===== src/rtl/alu_result_stage_if.sv =====
// Handshake bundle for the ALU result stage: upstream result set in, selected result out.
// The master side is the environment (upstream + downstream); the slave side is the stage itself.
interface alu_result_stage_if #(
  parameter int WIDTH = 32,
  parameter int TAG_W = 5,
  parameter int CNT_W = 16
);
  logic             flush;
  logic             in_valid;
  logic             in_ready;
  logic [2:0]       in_sel;
  logic [WIDTH-1:0] in_arith;
  logic [WIDTH-1:0] in_logic;
  logic [WIDTH-1:0] in_shift;
  logic             in_slt;
  logic             in_sltu;
  logic [TAG_W-1:0] in_tag;
  logic             out_valid;
  logic             out_ready;
  logic [WIDTH-1:0] out_result;
  logic             out_zero;
  logic             out_illegal;
  logic [TAG_W-1:0] out_tag;
  logic [CNT_W-1:0] out_count;

  modport master (
    output flush, in_valid, in_sel, in_arith, in_logic, in_shift, in_slt, in_sltu, in_tag,
    output out_ready,
    input  in_ready, out_valid, out_result, out_zero, out_illegal, out_tag, out_count
  );

  modport slave (
    input  flush, in_valid, in_sel, in_arith, in_logic, in_shift, in_slt, in_sltu, in_tag,
    input  out_ready,
    output in_ready, out_valid, out_result, out_zero, out_illegal, out_tag, out_count
  );
endinterface


===== src/rtl/alu_result_stage.sv =====
// ALU result select with zero/illegal flags, 2-entry skid buffer and a saturating
// delivered-result counter. All outputs come straight from registers.
module alu_result_stage #(
  parameter int WIDTH = 32,
  parameter int TAG_W = 5,
  parameter int CNT_W = 16
) (
  input logic             clk,
  input logic             rst_n,
  alu_result_stage_if.slave bus
);

  typedef struct packed {
    logic [WIDTH-1:0] result;
    logic             zero;
    logic             illegal;
    logic [TAG_W-1:0] tag;
  } entry_t;

  typedef enum logic [1:0] {
    ST_EMPTY = 2'd0,
    ST_ONE   = 2'd1,
    ST_FULL  = 2'd2
  } state_t;

  localparam logic [CNT_W-1:0] CNT_MAX    = {CNT_W{1'b1}};
  localparam logic [CNT_W-1:0] CNT_ONE    = {{(CNT_W-1){1'b0}}, 1'b1};
  localparam entry_t           ENTRY_ZERO = {$bits(entry_t){1'b0}};

  state_t           state_r;
  entry_t           main_r;
  entry_t           skid_r;
  logic             out_valid_r;
  logic             in_ready_r;
  logic [CNT_W-1:0] count_r;

  logic [WIDTH-1:0] sel_result_s;
  logic             sel_illegal_s;
  entry_t           sel_entry_s;
  logic             accept_s;
  logic             deliver_s;

  // Result mux; codes 101-111 are illegal and force a zero result.
  always_comb begin
    sel_result_s  = {WIDTH{1'b0}};
    sel_illegal_s = 1'b0;
    case (bus.in_sel)
      3'b000:  sel_result_s = bus.in_arith;
      3'b001:  sel_result_s = bus.in_logic;
      3'b010:  sel_result_s = bus.in_shift;
      3'b011:  sel_result_s = {{(WIDTH-1){1'b0}}, bus.in_slt};
      3'b100:  sel_result_s = {{(WIDTH-1){1'b0}}, bus.in_sltu};
      default: sel_illegal_s = 1'b1;
    endcase
  end

  assign sel_entry_s.result  = sel_result_s;
  assign sel_entry_s.zero    = (sel_result_s == {WIDTH{1'b0}});
  assign sel_entry_s.illegal = sel_illegal_s;
  assign sel_entry_s.tag     = bus.in_tag;

  // in_ready_r is the registered image of "skid empty", so out_ready never reaches in_ready.
  assign accept_s  = bus.in_valid & in_ready_r;
  assign deliver_s = out_valid_r & bus.out_ready;

  // Skid-buffer state machine, storage and delivered-result counter.
  always_ff @(posedge clk or negedge rst_n) begin
    if (!rst_n) begin
      state_r     <= ST_EMPTY;
      main_r      <= ENTRY_ZERO;
      skid_r      <= ENTRY_ZERO;
      out_valid_r <= 1'b0;
      in_ready_r  <= 1'b1;
      count_r     <= {CNT_W{1'b0}};
    end else begin
      // A deliver in the flush cycle was already seen downstream, so it still counts.
      if (deliver_s && (count_r != CNT_MAX)) begin
        count_r <= count_r + CNT_ONE;
      end else begin
        count_r <= count_r;
      end

      if (bus.flush) begin
        state_r     <= ST_EMPTY;
        out_valid_r <= 1'b0;
        in_ready_r  <= 1'b1;
      end else begin
        case (state_r)
          ST_EMPTY: begin
            if (accept_s) begin
              main_r      <= sel_entry_s;
              state_r     <= ST_ONE;
              out_valid_r <= 1'b1;
            end
          end
          ST_ONE: begin
            if (accept_s && !deliver_s) begin
              skid_r     <= sel_entry_s;
              state_r    <= ST_FULL;
              in_ready_r <= 1'b0;
            end else if (accept_s && deliver_s) begin
              main_r <= sel_entry_s;
            end else if (deliver_s) begin
              state_r     <= ST_EMPTY;
              out_valid_r <= 1'b0;
            end
          end
          ST_FULL: begin
            if (deliver_s) begin
              main_r     <= skid_r;
              state_r    <= ST_ONE;
              in_ready_r <= 1'b1;
            end
          end
          default: begin
            state_r     <= ST_EMPTY;
            out_valid_r <= 1'b0;
            in_ready_r  <= 1'b1;
          end
        endcase
      end
    end
  end

  assign bus.in_ready    = in_ready_r;
  assign bus.out_valid   = out_valid_r;
  assign bus.out_result  = main_r.result;
  assign bus.out_zero    = main_r.zero;
  assign bus.out_illegal = main_r.illegal;
  assign bus.out_tag     = main_r.tag;
  assign bus.out_count   = count_r;

endmodule


===== src/flat_wrapper.sv =====
// flat-port wrapper written by rule: the top's interface ports become plain ports
module alu_result_stage_flat 
#(
  parameter int WIDTH = 32,
  parameter int TAG_W = 5,
  parameter int CNT_W = 16
)
  (clk, rst_n, bus_flush, bus_in_valid, bus_in_sel, bus_in_arith, bus_in_logic, bus_in_shift, bus_in_slt, bus_in_sltu, bus_in_tag, bus_out_ready, bus_in_ready, bus_out_valid, bus_out_result, bus_out_zero, bus_out_illegal, bus_out_tag, bus_out_count);
  alu_result_stage_if #(.WIDTH(WIDTH), .TAG_W(TAG_W), .CNT_W(CNT_W)) bus_i ();
  input logic clk;
  input logic rst_n;
  input wire logic [$bits(bus_i.flush)-1:0] bus_flush;
  input wire logic [$bits(bus_i.in_valid)-1:0] bus_in_valid;
  input wire logic [$bits(bus_i.in_sel)-1:0] bus_in_sel;
  input wire logic [$bits(bus_i.in_arith)-1:0] bus_in_arith;
  input wire logic [$bits(bus_i.in_logic)-1:0] bus_in_logic;
  input wire logic [$bits(bus_i.in_shift)-1:0] bus_in_shift;
  input wire logic [$bits(bus_i.in_slt)-1:0] bus_in_slt;
  input wire logic [$bits(bus_i.in_sltu)-1:0] bus_in_sltu;
  input wire logic [$bits(bus_i.in_tag)-1:0] bus_in_tag;
  input wire logic [$bits(bus_i.out_ready)-1:0] bus_out_ready;
  output wire logic [$bits(bus_i.in_ready)-1:0] bus_in_ready;
  output wire logic [$bits(bus_i.out_valid)-1:0] bus_out_valid;
  output wire logic [$bits(bus_i.out_result)-1:0] bus_out_result;
  output wire logic [$bits(bus_i.out_zero)-1:0] bus_out_zero;
  output wire logic [$bits(bus_i.out_illegal)-1:0] bus_out_illegal;
  output wire logic [$bits(bus_i.out_tag)-1:0] bus_out_tag;
  output wire logic [$bits(bus_i.out_count)-1:0] bus_out_count;
  assign bus_i.flush = bus_flush;
  assign bus_i.in_valid = bus_in_valid;
  assign bus_i.in_sel = bus_in_sel;
  assign bus_i.in_arith = bus_in_arith;
  assign bus_i.in_logic = bus_in_logic;
  assign bus_i.in_shift = bus_in_shift;
  assign bus_i.in_slt = bus_in_slt;
  assign bus_i.in_sltu = bus_in_sltu;
  assign bus_i.in_tag = bus_in_tag;
  assign bus_i.out_ready = bus_out_ready;
  assign bus_in_ready = bus_i.in_ready;
  assign bus_out_valid = bus_i.out_valid;
  assign bus_out_result = bus_i.out_result;
  assign bus_out_zero = bus_i.out_zero;
  assign bus_out_illegal = bus_i.out_illegal;
  assign bus_out_tag = bus_i.out_tag;
  assign bus_out_count = bus_i.out_count;
  alu_result_stage #(.WIDTH(WIDTH), .TAG_W(TAG_W), .CNT_W(CNT_W)) u_core (.clk(clk), .rst_n(rst_n), .bus(bus_i));
endmodule

===== config.mk =====
export PLATFORM = asap7
export DESIGN_NAME = alu_result_stage_flat
export DESIGN_NICKNAME = d
export VERILOG_FILES = /design/src/rtl/alu_result_stage_if.sv /design/src/rtl/alu_result_stage.sv /design/src/flat_wrapper.sv
export SDC_FILE = /design/constraint.sdc
export NUM_CORES = 1
export LEC_CHECK = 0
export BUFFER_PORTS_ARGS = -buffer_cell BUFx2_ASAP7_75t_R
export CAP_MARGIN = 40
export CORE_ASPECT_RATIO = 0.5
export CORE_MARGIN = 2
export CORE_UTILIZATION = 59
export CORNER = TC
export CTS_CLUSTER_SIZE = 30
export DETAILED_ROUTE_END_ITERATION = 12
export PLACE_DENSITY = 0.95
export SYNTH_ARGS = -nofsm -noshare
export SYNTH_HDL_FRONTEND = slang
export SYNTH_SLANG_ARGS = --single-unit

===== constraint.sdc =====
# times in ps, capacitances in fF
create_clock -name clk -period 640 [get_ports clk]
set_input_delay 64 -clock clk [delete_from_list [all_inputs] [get_ports clk]]
set_output_delay 64 -clock clk [all_outputs]
set_load 1 [all_outputs]

===== asap7_excerpts/config.mk =====
# Excerpt of asap7/config.mk
# The design's config.mk overrides what is set with ?=.
export DONT_USE_CELLS          = *x1p*_ASAP7* *xp*_ASAP7*
export DONT_USE_CELLS          += SDF* ICG*
export PLACE_DENSITY ?= 0.60
export MIN_ROUTING_LAYER       ?= M2
export MIN_CLK_ROUTING_LAYER   ?= M4
export MAX_ROUTING_LAYER       ?= M7

===== asap7_excerpts/tech.lef =====
# Excerpt of asap7/lef/asap7_tech_1x_201209.lef
LAYER M1
  TYPE ROUTING ;
  DIRECTION VERTICAL ;
  PITCH 0.036 ;
  WIDTH 0.018 ;
END M1
LAYER M2
  TYPE ROUTING ;
  DIRECTION HORIZONTAL ;
  WIDTH 0.018 ;
  PITCH 0.045 0.036 ;
END M2
LAYER M3
  TYPE ROUTING ;
  DIRECTION VERTICAL ;
  PITCH 0.036 ;
  WIDTH 0.018 ;
END M3
LAYER M4
  TYPE ROUTING ;
  DIRECTION HORIZONTAL ;
  PITCH 0.048 ;
  WIDTH 0.024 ;
END M4
LAYER M5
  TYPE ROUTING ;
  DIRECTION VERTICAL ;
  PITCH 0.048 ;
  WIDTH 0.024 ;
END M5
LAYER M6
  TYPE ROUTING ;
  DIRECTION HORIZONTAL ;
  PITCH 0.064 ;
  WIDTH 0.032 ;
END M6
LAYER M7
  TYPE ROUTING ;
  DIRECTION VERTICAL ;
  PITCH 0.064 ;
  WIDTH 0.032 ;
  TYPE ROUTING ;
  DIRECTION VERTICAL ;
END M7
# Excerpt of asap7/lef/asap7sc7p5t_28_R_1x_220121a.lef
SITE asap7sc7p5t
  CLASS CORE ;
  SIZE 0.054 BY 0.270 ;
END asap7sc7p5t

===== asap7_excerpts/setRC.tcl =====
# Excerpt of asap7/setRC.tcl
# kohm/um and fF/um, for estimates until the routed wires are extracted.
set_layer_rc -layer M2 -resistance 4.62311E-02 -capacitance 1.84542E-01
set_layer_rc -layer M3 -resistance 3.63251E-02 -capacitance 1.53955E-01
set_layer_rc -layer M4 -resistance 2.03083E-02 -capacitance 1.89434E-01
set_layer_rc -layer M5 -resistance 1.93005E-02 -capacitance 1.71593E-01
set_layer_rc -layer M6 -resistance 1.18619E-02 -capacitance 1.76146E-01
set_layer_rc -layer M7 -resistance 1.25311E-02 -capacitance 1.47030E-01
set_wire_rc -signal -resistance 3.23151E-02 -capacitance 1.73323E-01
set_wire_rc -clock -resistance 5.13971E-02 -capacitance 1.44549E-01

===== asap7_excerpts/cells.lib =====
/* Parts of the Liberty data used for synthesis and timing (excerpt, values as in the source).
   Cells: for some kinds of gate, the type with the most instances after synthesis of the first run.
   It also covers part of the worst setup path after layout of the first run. Some of that path's
   arcs have their delay table, in full. Further tables are examples, with their first few index
   points only. Units and nominal conditions, the same in each file, are given once. Other cells,
   attributes and tables are omitted. */
/* asap7/lib/NLDM/asap7sc7p5t_INVBUF_RVT_TT_nldm_220122.lib.gz */
library (asap7sc7p5t_INVBUF_RVT_TT_nldm_211120) {
  delay_model : table_lookup;
  capacitive_load_unit (1,ff);
  leakage_power_unit : "1pW";
  time_unit : "1ps";
  voltage_unit : "1V";
  nom_temperature : 25;
  nom_voltage : 0.7;
  operating_conditions (PVT_0P7V_25C) {
    process : 1;
    temperature : 25;
    voltage : 0.7;
  }
  cell (INVx1_ASAP7_75t_R) {
    area : 0.04374;
    leakage_power () {
      value : 51.1588;
    }
    pin (Y) {
      direction : output;
      function : "!A";
      max_capacitance : 46.08;
    }
    pin (A) {
      direction : input;
      capacitance : 0.619928;
    }
  }
}
/* asap7/lib/NLDM/asap7sc7p5t_OA_RVT_TT_nldm_211120.lib.gz */
library (asap7sc7p5t_OA_RVT_TT_nldm_211120) {
  lu_table_template (delay_template_7x7_x1) {
    variable_1 : input_net_transition;
    variable_2 : total_output_net_capacitance;
  }
  cell (OA21x2_ASAP7_75t_R) {
    area : 0.10206;
    pin (Y) {
      direction : output;
      function : "(A1 * B) + (A2 * B)";
      max_capacitance : 92.16;
      timing () {
        related_pin : "A2";
        timing_sense : positive_unate;
        timing_type : combinational;
        cell_rise (delay_template_7x7_x1) {
          index_1 ("5, 10, 20, 40, 80, 160, 320");
          index_2 ("1.44, 2.88, 5.76, 11.52, 23.04, 46.08, 92.16");
          values ( \
            "20.4887, 24.1613, 30.5242, 42.2934, 65.2524, 110.895, 202.052", \
            "21.9589, 25.6327, 31.9927, 43.7654, 66.7226, 112.372, 203.535", \
            "25.0815, 28.7889, 35.1427, 46.9353, 69.8954, 115.543, 206.698", \
            "30.4579, 34.2161, 40.6171, 52.3912, 75.3931, 120.895, 212.078", \
            "37.5219, 41.3087, 47.7612, 59.6693, 82.7728, 128.479, 219.645", \
            "46.9983, 50.9958, 57.5729, 69.4294, 92.5003, 138.457, 229.699", \
            "59.203, 63.6629, 70.8794, 82.654, 105.725, 151.373, 243.092" \
          );
        }
      }
    }
    pin (A1) {
      direction : input;
      capacitance : 0.554684;
    }
    pin (A2) {
      direction : input;
      capacitance : 0.584891;
    }
    pin (B) {
      direction : input;
      capacitance : 0.572654;
    }
  }
}
/* asap7/lib/NLDM/asap7sc7p5t_SEQ_RVT_TT_nldm_220123.lib */
library (asap7sc7p5t_SEQ_RVT_TT_nldm_220123) {
  power_lut_template (passive_power_template_7x1) {
    variable_1 : input_transition_time;
  }
  cell (DFFASRHQNx1_ASAP7_75t_R) {
    area : 0.37908;
    leakage_power () {
      value : 288.555;
    }
    pin (QN) {
      direction : output;
      function : "IQN";
      max_capacitance : 46.08;
    }
    pin (CLK) {
      direction : input;
      capacitance : 0.462899;
      internal_power () {
        when : "(!D * !RESETN * !SETN * !QN)";
        rise_power (passive_power_template_7x1) {
          index_1 ("5, 10, 20");
          values ( \
            "0.267014, 0.264108, 0.259228" \
          );
        }
      }
    }
    pin (D) {
      direction : input;
      capacitance : 0.561679;
    }
    pin (RESETN) {
      direction : input;
      capacitance : 0.73979;
    }
    pin (SETN) {
      direction : input;
      capacitance : 1.07945;
    }
    ff (IQN,IQNN) {
      clear : "!SETN";
      clocked_on : "CLK";
      next_state : "!D";
      preset : "!RESETN";
    }
  }
}
/* asap7/lib/NLDM/asap7sc7p5t_SIMPLE_RVT_TT_nldm_211120.lib.gz */
library (asap7sc7p5t_SIMPLE_RVT_TT_nldm_211120) {
  lu_table_template (delay_template_7x7_x1) {
    variable_1 : input_net_transition;
    variable_2 : total_output_net_capacitance;
  }
  cell (AND2x2_ASAP7_75t_R) {
    area : 0.08748;
    pin (Y) {
      direction : output;
      function : "(A * B)";
      max_capacitance : 92.16;
      timing () {
        related_pin : "B";
        timing_sense : positive_unate;
        timing_type : combinational;
        cell_rise (delay_template_7x7_x1) {
          index_1 ("5, 10, 20, 40, 80, 160, 320");
          index_2 ("1.44, 2.88, 5.76, 11.52, 23.04, 46.08, 92.16");
          values ( \
            "19.3874, 22.9997, 29.2926, 41.028, 63.9819, 109.645, 200.823", \
            "21.042, 24.6474, 30.9179, 42.684, 65.5665, 111.298, 202.421", \
            "24.0901, 27.6689, 33.958, 45.7099, 68.6626, 114.338, 205.529", \
            "29.1856, 32.8519, 39.2134, 50.9233, 73.883, 119.549, 210.757", \
            "35.9253, 39.6315, 46.0417, 57.8838, 80.9535, 126.654, 217.862", \
            "44.7857, 48.6958, 55.1477, 66.9493, 90.0904, 136.087, 227.247", \
            "55.5272, 59.9823, 66.7524, 78.5316, 101.355, 147.208, 238.648" \
          );
        }
      }
    }
    pin (A) {
      direction : input;
      capacitance : 0.483326;
    }
    pin (B) {
      direction : input;
      capacitance : 0.526322;
    }
  }
  cell (OR2x2_ASAP7_75t_R) {
    area : 0.08748;
    leakage_power () {
      value : 150.186;
    }
    pin (Y) {
      direction : output;
      function : "(A) + (B)";
      max_capacitance : 92.16;
    }
    pin (A) {
      direction : input;
      capacitance : 0.506717;
    }
    pin (B) {
      direction : input;
      capacitance : 0.520764;
    }
  }
}

**The excerpt's cells in the synthesized netlist of the first run**

Cells by type:

| cell | number | total area (um^2) |
|---|---|---|
| DFFASRHQNx1 | 98 | 37.150 |
| INVx1 | 74 | 3.237 |
| OR2x2 | 54 | 4.724 |
| AND2x2 | 32 | 2.799 |
| OA21x2 | 7 | 0.714 |
| other types (23) | 361 | 36.829 |
| all cells | 626 | 85.453 |

**Cell delays on the worst setup path of the routed design of the first run**

With extracted wires. A load is pins plus wire; the timer also models wire resistance, so a delay can differ from the table's value at that load.

- Path type: register to register
- Clock arrival at the launching flip-flop: 66.1 ps

Arcs:

| cell | arc | edge in and out | wire delay to the input (ps) | input transition (ps) | output load (fF) | arc delay (ps) | arrival at the output (ps) |
|---|---|---|---|---|---|---|---|
| DFFASRHQNx1 | CLK to QN | rise to rise | 0.0 | 30.5 | 3.09 | 73.9 | 140.0 |
| INVx1 | A to Y | rise to fall | 0.3 | 41.7 | 2.06 | 21.0 | 161.2 |
| NAND2x1 | A to Y | fall to rise | 0.1 | 24.2 | 5.61 | 36.7 | 198.1 |
| AND2x2 | B to Y | rise to rise | 0.8 | 58.4 | 2.61 | 35.2 | 234.1 |
| AND5x1 | E to Y | rise to rise | 0.2 | 18.0 | 17.40 | 106.1 | 340.4 |
| BUFx6f | A to Y | rise to rise | 4.5 | 170.4 | 35.76 | 57.7 | 402.5 |
| OA21x2 | A2 to Y | rise to rise | 13.4 | 76.7 | 0.86 | 35.4 | 451.3 |

- Data arrival time: 451.4 ps
- Required time: 690.1 ps
- Slack: 238.7 ps

==> reports/metrics.yaml, run 1 <==
grt_max_degree: 60
postSynthCellCount: 626
ios: 168
peakVddDrop_v: 0.001864
cts_hold_buf: 0
ys_warn_count: 1
final_nets: 975
cp.required_ps: 690
grtUsagem4: 0.05669
clock_skew_ps: 5.533
grt_pass1_vias: 6253
yosysSeqAreaShare: 0.4347
worstSetupStartpointType: "flop"
synth.avg_cell_area_um2: 0.1365
fin_crit_sh: 0.6271
dr_total_vias: 6848
dp.cells: 913
final_area_um2: 103.0
clockRootBuffer: "BUFx4"
final_max_slew_viol_count: 0
mostFrequentLayoutCells: "BUFx2 (167), DFFASRHQNx1 (98), TIEHIx1 (98)"
htree_levels: 3
cts.repair.resized: 0
via_per_inst: 7.371
syn-cell-area_um2: 85.45
powerDensity_nw_per_um2: 6278
setup_violations: 0
cts_buffer_depth: 2
post-cts-setup-buffer-count: 0
hpwl_um: 1666
final_cell_count_no_fill: 929
worst_pin_slew_ps: 232.9
wl_m4_um: 400
die_area_um2: 262.9
initialDrtViolationCount: 190
drive_gt1_frac: 0.3890
post-route-min-period_ps: 401.3
grtUsagem3: 0.1834
p_leak_nw: 72.94
synth_cell_types: 28
gp_congestion: 0.5833
drt-total-wl_um: 2145
io_buffers: 167
fp.dieH_um: 12.51
drt-m2-wl_um: 673
cts_tree: "done"
initial_core_util: 0.6222
finalSetupTns_ps: 0
fmax_mhz: 2492
core_um2: 137.3
clock_sinks: 98
ant_nets: 0
routedWlPerCell_um: 2.309
busiest_layer: "M2"
wl_m3_um: 957
drc_errors: 0
endpoint_kind: "flop"
diodes: 0
dr.pass1.iters: 4
grt_pass1_wl_um: 3327
maxCapViolations: 0
crit_type: "flop to flop"
status: "completed"
cp_max_fo: 31
min_path_type: "input pin to asynchronous set/reset pin"
grtUsageTotal: 0.09906
place_area_um2: 101.2
syn2layout_area_growth_pct: 20.54
holdWs_ps: 5.505
gr-total-overflow: 0
clk_pin_slew_ps: 34
cts_inserted_buffers: 9
final_common_cell: "BUFx2"
m2_usage: 0.2168
clkLatencyLatePin_ps: 68
worstPathArrival_ps: 451
ys_seq_elements: 98
hold_viol: 0
rsz0062_at_grt: "no"
slew_headroom: 0.2723
rrSetupSlack_ps: 239
die_w_um: 21.02
rows: 30
## sequential cells by signal, summed over array words and instances, names as in the netlist
name / flops
u_core.bus.out_result: 32
u_core.bus.out_count: 16
u_core.skid_r: 39
u_core.bus.in_ready: 1
u_core.state_r: 2
u_core.bus.out_tag: 5
u_core.bus.out_valid: 1
u_core.bus.out_zero: 1
u_core.bus.out_illegal: 1
## layer usage
metal,vias to the layer above,share of wire
M5,0,0.053
M3,639,0.45
M1,2493,-
M4,95,0.19
M6,0,0
M7,-,0
M2,3621,0.31
## worst max-delay path: stages (launching register included)
cell,delay (ps)
DFFASRHQNx1,74
INVx1,21
NAND2x1,37
AND2x2,35
AND5x1,106
BUFx6f,58
OA21x2,35
## power breakdown
part	total [mW]	switching [mW]	internal (mW)
Combinational	0.220	0.107	0.113
Clock	0.0993	0.0664	0.0329
Sequential	0.327	0.0575	0.270
Total	0.647	0.231	0.416
## per-stage QoR
step                      setup slack (ps)  total power, mW    util
final                                238.7           0.6467  0.7500
after global routing                 229.8           0.6695  0.7500
after CTS                            249.1           0.6483  0.7500
after detailed placement             183.6           0.5542  0.7367
after global placement               192.6           0.5469  0.7357
after floorplan                      291.5           0.4729       -
## cell families after synthesis
logic type      share of synthesized area
compound gates                     0.2686
xor+xnor                          0.01723
buf+inv                           0.07661
flops                              0.4347
other cells                     0.0005119
simple gates                       0.2024
## synth_stat cells
| library cell | count | area share |
|---|---|---|
| AND3x1 | 14 | 0.014 |
| AND5x1 | 4 | 0.0055 |
| AOI21x1 | 50 | 0.068 |
| INVx2 | 1 | 0.00068 |
| AO32x1 | 1 | 0.0014 |
| OR2x2 | 54 | 0.055 |
| XNOR2x1 | 2 | 0.0041 |
| INVx1 | 74 | 0.038 |
| AND4x1 | 5 | 0.0060 |
| BUFx3 | 3 | 0.0031 |
| XNOR2x2 | 7 | 0.013 |
| BUFx2 | 41 | 0.035 |
| OAI21x1 | 37 | 0.051 |
| OR5x1 | 1 | 0.0014 |
| AO221x1 | 1 | 0.0017 |
| OA21x2 | 7 | 0.0084 |
| NAND2x1 | 36 | 0.037 |
| AO21x1 | 46 | 0.047 |
| TIEHIx1 | 1 | 0.00051 |
| AOI22x1 | 8 | 0.014 |
| DFFASRHQNx1 | 98 | 0.43 |
| NOR2x1 | 10 | 0.010 |
| AOI211x1 | 2 | 0.0041 |
| OR3x1 | 31 | 0.032 |
| OA211x2 | 46 | 0.063 |
| AND2x2 | 32 | 0.033 |
| AO22x1 | 7 | 0.011 |
| OR4x1 | 7 | 0.0084 |
## path summary, 6_finish.rpt
path                                       from             endpoint  cells past startpoint
setup / recovery           u_core.bus.out_valid     u_core.skid_r[7]                      6
hold / removal                            rst_n    u_core.skid_r[13]                      1
setup reg to reg           u_core.bus.out_valid     u_core.skid_r[7]                      6
hold reg to reg               u_core.skid_r[11]    u_core.skid_r[11]                      1
max in group asynchronous                 rst_n  u_core.bus.in_ready                      2
min in group clk                  bus_in_tag[1]     u_core.skid_r[1]                      2
## area by class of cell
class,instances,area [um2]
clock inverter,6,0.8311
sequential,98,37.15
tie,98,4.287
multi-input combinational,408,41.73
tap,60,1.750
fill,672,34.34
clock buffer,10,0.9914
timing repair buffer,174,12.98
inverter,75,3.295
(Power assumes the default switching activity.)
==> run 2: changes to the inputs <==
CORE_UTILIZATION = 50   (was 59)
PLACE_DENSITY = 0.89   (was 0.95)
clock period = 342 ps   (was 640 ps; I/O delays follow)
==> run 2 against run 1 <==
Compared with the run above: the flow now finishes with violations (negative hold slack); sequential power increased by 86%; critical path depth increased by 1; wire length unchanged; combinational power increased by 95%; register-to-register slack got worse by 230 ps; global-route usage decreased by 1.3 points; clock skew decreased by 0.71 ps; non-clock buffer count increased by 29; worst setup slack got worse by 230 ps; first-iteration DRC count decreased by 19%; via count increased by 0.70%; cell count increased by 3.8%.
==> reports/metrics.yaml, run 2 (synthesis results as in run 1) <==
post-route-min-period_ps: 330.7
final_max_slew_viol_count: 0
hold_viol: 1
io_buffers: 167
cts.repair.resized: 0
regMostFlops: "u_core.skid_r"
htree_levels: 3
syn2layout_area_growth_pct: 24.02
clock_skew_ps: 4.827
gr-total-overflow: 0
cts_inserted_buffers: 9
finalSetupTns_ps: 0
via_per_inst: 7.154
drive_gt1_frac: 0.4087
startpoint: "u_core.bus.out_count[2]"
ant_nets: 0
initialDrtViolationCount: 154
die_w_um: 22.49
drc_errors: 0
core_um2: 164.1
fin_crit_sh: 0.9669
die_area_um2: 297.8
hpwl_um: 1688
setup_violations: 0
clkLatencyLatePin_ps: 67
clock_sinks: 98
worst_pin_slew_ps: 146.1
status: "finished, violations left"
final_common_cell: "BUFx2"
endpoint_kind: "flop"
largest_reg_flops: 39
hold_start: "bus_in_logic[5]"
drt-total-wl_um: 2145
min_path_type: "input pin to flop"
gp_congestion: 0.5796
worstPathArrival_ps: 380
grt_pass1_vias: 6294
rows: 33
final_nets: 1004
fmax_mhz: 3024
n_fill_cell: 851
initial_core_util: 0.5208
powerDensity_nw_per_um2: 11840
dr.pass1.iters: 4
final_util: 0.6460
cp.required_ps: 391
mostFrequentLayoutCells: "BUFx2 (179), DFFASRHQNx1 (98), TIEHIx1 (98)"
clockRootBuffer: "BUFx4"
dr_total_vias: 6896
grt_max_degree: 43
clk_pin_slew_ps: 33
holdWs_ps: -0.2147
peakVddDrop_v: 0.003940
maxCapViolations: 0
rsz0062_at_grt: "no"
diodes: 0
grt_pass1_wl_um: 3362
crit_type: "flop to flop"
cp_max_fo: 7
fp.dieH_um: 13.24
worstSetupStartpointType: "flop"
ios: 168
slew_headroom: 0.5435
routedWlPerCell_um: 2.225
cts_tree: "done"
r2r_start: "u_core.bus.out_count[2]"
p_leak_nw: 77.19
violations: "negative hold slack"
cts_buffer_depth: 2
grtUsageTotal: 0.08603
run 2: cell count changes in the layout (fill, tap and decap cells not counted):
cell / previous run / this run
BUFx10: 0 / 4
INVx6: 1 / 2
INVx4: 3 / 0
INVx5: 1 / 0
BUFx2: 167 / 179
BUFx3: 5 / 17
BUFx6f: 3 / 7
CKINVDCx6p67: 1 / 0
INVx3: 0 / 1
run 2: per-layer routing:
metal  vias to the layer above  routed length (um)  track usage
M7                           -                   0            0
M6                           0                   0            0
M5                           2                 137      0.03484
M4                         126                 303      0.03944
M3                         565                 972       0.1583
M2                        3652                 731       0.1915
M1                        2551                   -            -
run 2: layout make-up:
type	instances	area (um2)	area share
Tie cell	98	4.287	0.04045
Clock inverter	3	0.3062	0.002889
Sequential cell	98	37.15	0.3505
Tap cell	66	1.925	0.01816
Inverter	75	3.295	0.03109
Multi-Input combinational cell	408	41.73	0.3937
Timing Repair Buffer	203	15.56	0.1468
Clock buffer	13	1.735	0.01637
run 2: worst max-delay path, stage by stage, from the launching register on:
cell	delay (ps)
DFFASRHQNx1	70
OR4x1	45
OR5x1	50
OR2x2	35
OAI21x1	33
BUFx3	32
OR3x1	22
XNOR2x2	25
run 2: through the flow:
stage                     instances  setup slack [ps]  cell area (um2)  power (mW)  hold slack [ps]
after floorplan                 723             1.083            89.70      0.8849            7.532
after global placement          935             25.32            103.0       1.038            52.12
after detailed placement        935             19.35            103.0       1.048            52.09
after CTS                       963             12.96            105.9       1.260           0.3531
after global routing            964             1.871            106.0       1.301           0.7409
final                           964             11.31            106.0       1.255          -0.2147
run 2: where the power goes:
part	total, mW	internal, mW	switching, mW
Clock	0.219	0.102	0.118
Combinational	0.428	0.223	0.206
Sequential	0.607	0.505	0.102
run 2: final timing paths:
check                                     endpoint  slack [ps]  depth (start not counted)
max                        u_core.bus.out_count[5]          11                          7
min                              u_core.skid_r[12]        -0.2                          4
max reg2reg                u_core.bus.out_count[5]          11                          7
min reg2reg                      u_core.skid_r[20]          54                          1
max in group asynchronous        u_core.state_r[0]         242                          5
min in group asynchronous      u_core.bus.in_ready           5                          4
run 2: timing repair:
action                                  4_1_cts  5_1_grt
endpoints found under the hold margin        42        1
hold buffers                                 12        1
setup buffers                                 0        0
endpoints found under the setup margin        0        0
==> run 3: changes to the inputs <==
ABC_AREA = 1   (was not set)
CELL_PAD_IN_SITES_DETAIL_PLACEMENT = 0   (was not set)
CELL_PAD_IN_SITES_GLOBAL_PLACEMENT = 1   (was not set)
CORE_UTILIZATION = 39   (was 50)
==> run 3 against run 2 <==
Compared with the run above: the run now ends clean; combinational power up 20%; sequential share of layout area down 2.5 points; clock power up 9%; area after synthesis up 9.0%; worst hold slack better by 12 ps; cell count up 9.3%; largest power group unchanged.
==> reports/metrics.yaml, run 3 <==
final_cell_count_no_fill: 1054
gp_congestion: 0.5928
peakVddDrop_v: 0.004565
drt-total-wl_um: 2353
cts_buffer_depth: 2
final_max_slew_viol_count: 0
endpoint_kind: "flop"
postSynthCellCount: 702
core_um2: 229.2
fmax_mhz: 3120
fp.dieH_um: 14.93
ys_seq_elements: 98
io_buffers: 167
die_area_um2: 385.9
synth_area_leaders: "DFFASRHQNx1 (40%), OAI21x1 (9.5%), AO21x1 (7.7%)"
cp.required_ps: 379
status: "completed"
powerDensity_nw_per_um2: 11820
yosysMostFrequentCell: "DFFASRHQNx1"
clock_skew_ps: 4.065
ant_nets: 0
synth_xor_xnor_area_share: 0.01895
power.switching_mw: 0.5029
seq_power_share: 0.444
yosys-top-cells-count: "DFFASRHQNx1 (98), INVx1 (97), AO21x1 (82)"
routedWlPerCell_um: 2.232
initial_core_util: 0.4063
syn-cell-area_um2: 93.11
synth-compound-area-share: 0.2296
finalSetupTns_ps: 0
largest_reg_flops: 39
cts_tree: "done"
worst_pin_slew_ps: 166.8
grt_max_degree: 45
grt_pass1_wl_um: 3641
maxCapViolations: 0
grt_pass1_vias: 6876
hold_viol: 0
yosysTopAreaCell: "DFFASRHQNx1"
grtUsageTotal: 0.07319
yosysSeqAreaShare: 0.3990
setup_violations: 0
drc_errors: 0
die_w_um: 25.85
synth_top_flop_cell: "DFFASRHQNx1"
ys_warn_count: 1
cp_max_fo: 44
fin_crit_sh: 0.9373
drive_gt1_frac: 0.2951
syn2layout_area_growth_pct: 22.71
p_leak_nw: 82.94
synth.avg_cell_area_um2: 0.1326
p_clk_frac: 0.176
synthAdderAreaFrac: 0
wl_m3_um: 1117
swShare: 0.3725
drt-m2-wl_um: 789
final_common_cell: "BUFx2"
worstSetupStartpointType: "flop"
mostFrequentLayoutCells: "BUFx2 (173), DFFASRHQNx1 (98), TIEHIx1 (98)"
synthArstFlopShare: 1.000
dp.cells: 1031
clk_pin_slew_ps: 22
ios: 168
worstPathArrival_ps: 358
synth_comb_area_leader: "simple AND/OR/NAND/NOR gates"
cts.repair.resized: 0
intPower_mw: 0.8469
dr.pass1.iters: 3
slew_headroom: 0.4789
min_path_type: "input pin to flop"
via_per_inst: 6.759
rrSetupSlack_ps: 21
diodes: 0
hpwl_um: 1889
cts_inserted_buffers: 9
clkLatencyLatePin_ps: 57
initialDrtViolationCount: 151
post-route-min-period_ps: 320.5
p_comb_frac: 0.380
yosys.area_share.simple: 0.2657
final_nets: 1082
wl_m4_um: 227
rows: 39
synth_cell_types: 32
dr_total_vias: 7124
regMostFlops: "u_core.skid_r"
clock_sinks: 98
htree_levels: 3
crit_type: "flop to flop"
gr-total-overflow: 0
rsz0062_at_grt: "no"
synthDominantCellAreaShare: 0.3990
clockRootBuffer: "BUFx8"
-- run 3: final timing paths --
check / start / to / cells past startpoint
max: u_core.bus.out_valid / u_core.skid_r[23] / 7
min: bus_flush / u_core.state_r[1] / 3
max reg2reg: u_core.bus.out_valid / u_core.skid_r[23] / 7
min reg2reg: u_core.bus.out_result[3] / u_core.bus.out_result[3] / 1
max in group asynchronous: rst_n / u_core.bus.out_count[6] / 4
min in group asynchronous: rst_n / u_core.bus.out_result[20] / 3
-- run 3: kinds of logic after synthesis --
group / Yosys count
buffers and inverters: 144
xor gates and xnor gates: 11
DFF: 98
AOI/OAI and AO/OA: 204
and+or+nand+nor: 244
other: 1
-- run 3: per-layer routing --
| layer | track usage | share of wire |
|---|---|---|
| M2 | 0.1466 | 0.34 |
| M3 | 0.1434 | 0.47 |
| M4 | 0.02684 | 0.096 |
| M5 | 0.04369 | 0.093 |
| M6 | 0 | 0 |
| M7 | 0 | 0 |
-- run 3: power by group through the flow --
stage	Sequential (mW)	Combinational (mW)	Clock, mW
after floorplan	0.595	0.374	0
after global placement	0.606	0.511	0
after detailed placement	0.610	0.517	0
after CTS	0.600	0.520	0.242
after global routing	0.609	0.546	0.251
final	0.599	0.512	0.238
-- run 3: per-stage QoR --
stage	utilization	hold WS [ps]	setup WS, ps	total power [mW]	instance area, um2
3_3_place_gp	0.4853	49.54	27.03	1.117	111.2
6_report	0.4986	12.19	21.46	1.350	114.2
5_1_grt	0.4986	11.25	7.176	1.407	114.2
3_5_place_dp	0.4853	49.94	23.51	1.126	111.2
4_1_cts	0.4983	1.118	20.03	1.362	114.2
2_1_floorplan	-	7.532	32.07	0.9684	97.35
-- run 3: cell type report --
class,count,area (um2)
tie,98,4.287
clock buffer,9,1.575
fill,1225,114.9
sequential,98,37.15
clock inverter,7,0.9477
tap,78,2.274
multi-input combinational,459,47.88
inverter,106,4.841
timing repair buffer,199,15.29
-- run 3: what timing repair did --
action	CTS	global route
hold buffers	6	1
setup buffers	0	0
hold endpoints to repair	32	3
-- run 3: critical path, stage by stage (launching register included) --
cell and delay, ps:
DFFASRHQNx1 71, NOR2x2 31, INVx2 16, NAND2x1 21
NOR2x1 23, BUFx3 55, AND2x2 49, AOI21x1 13
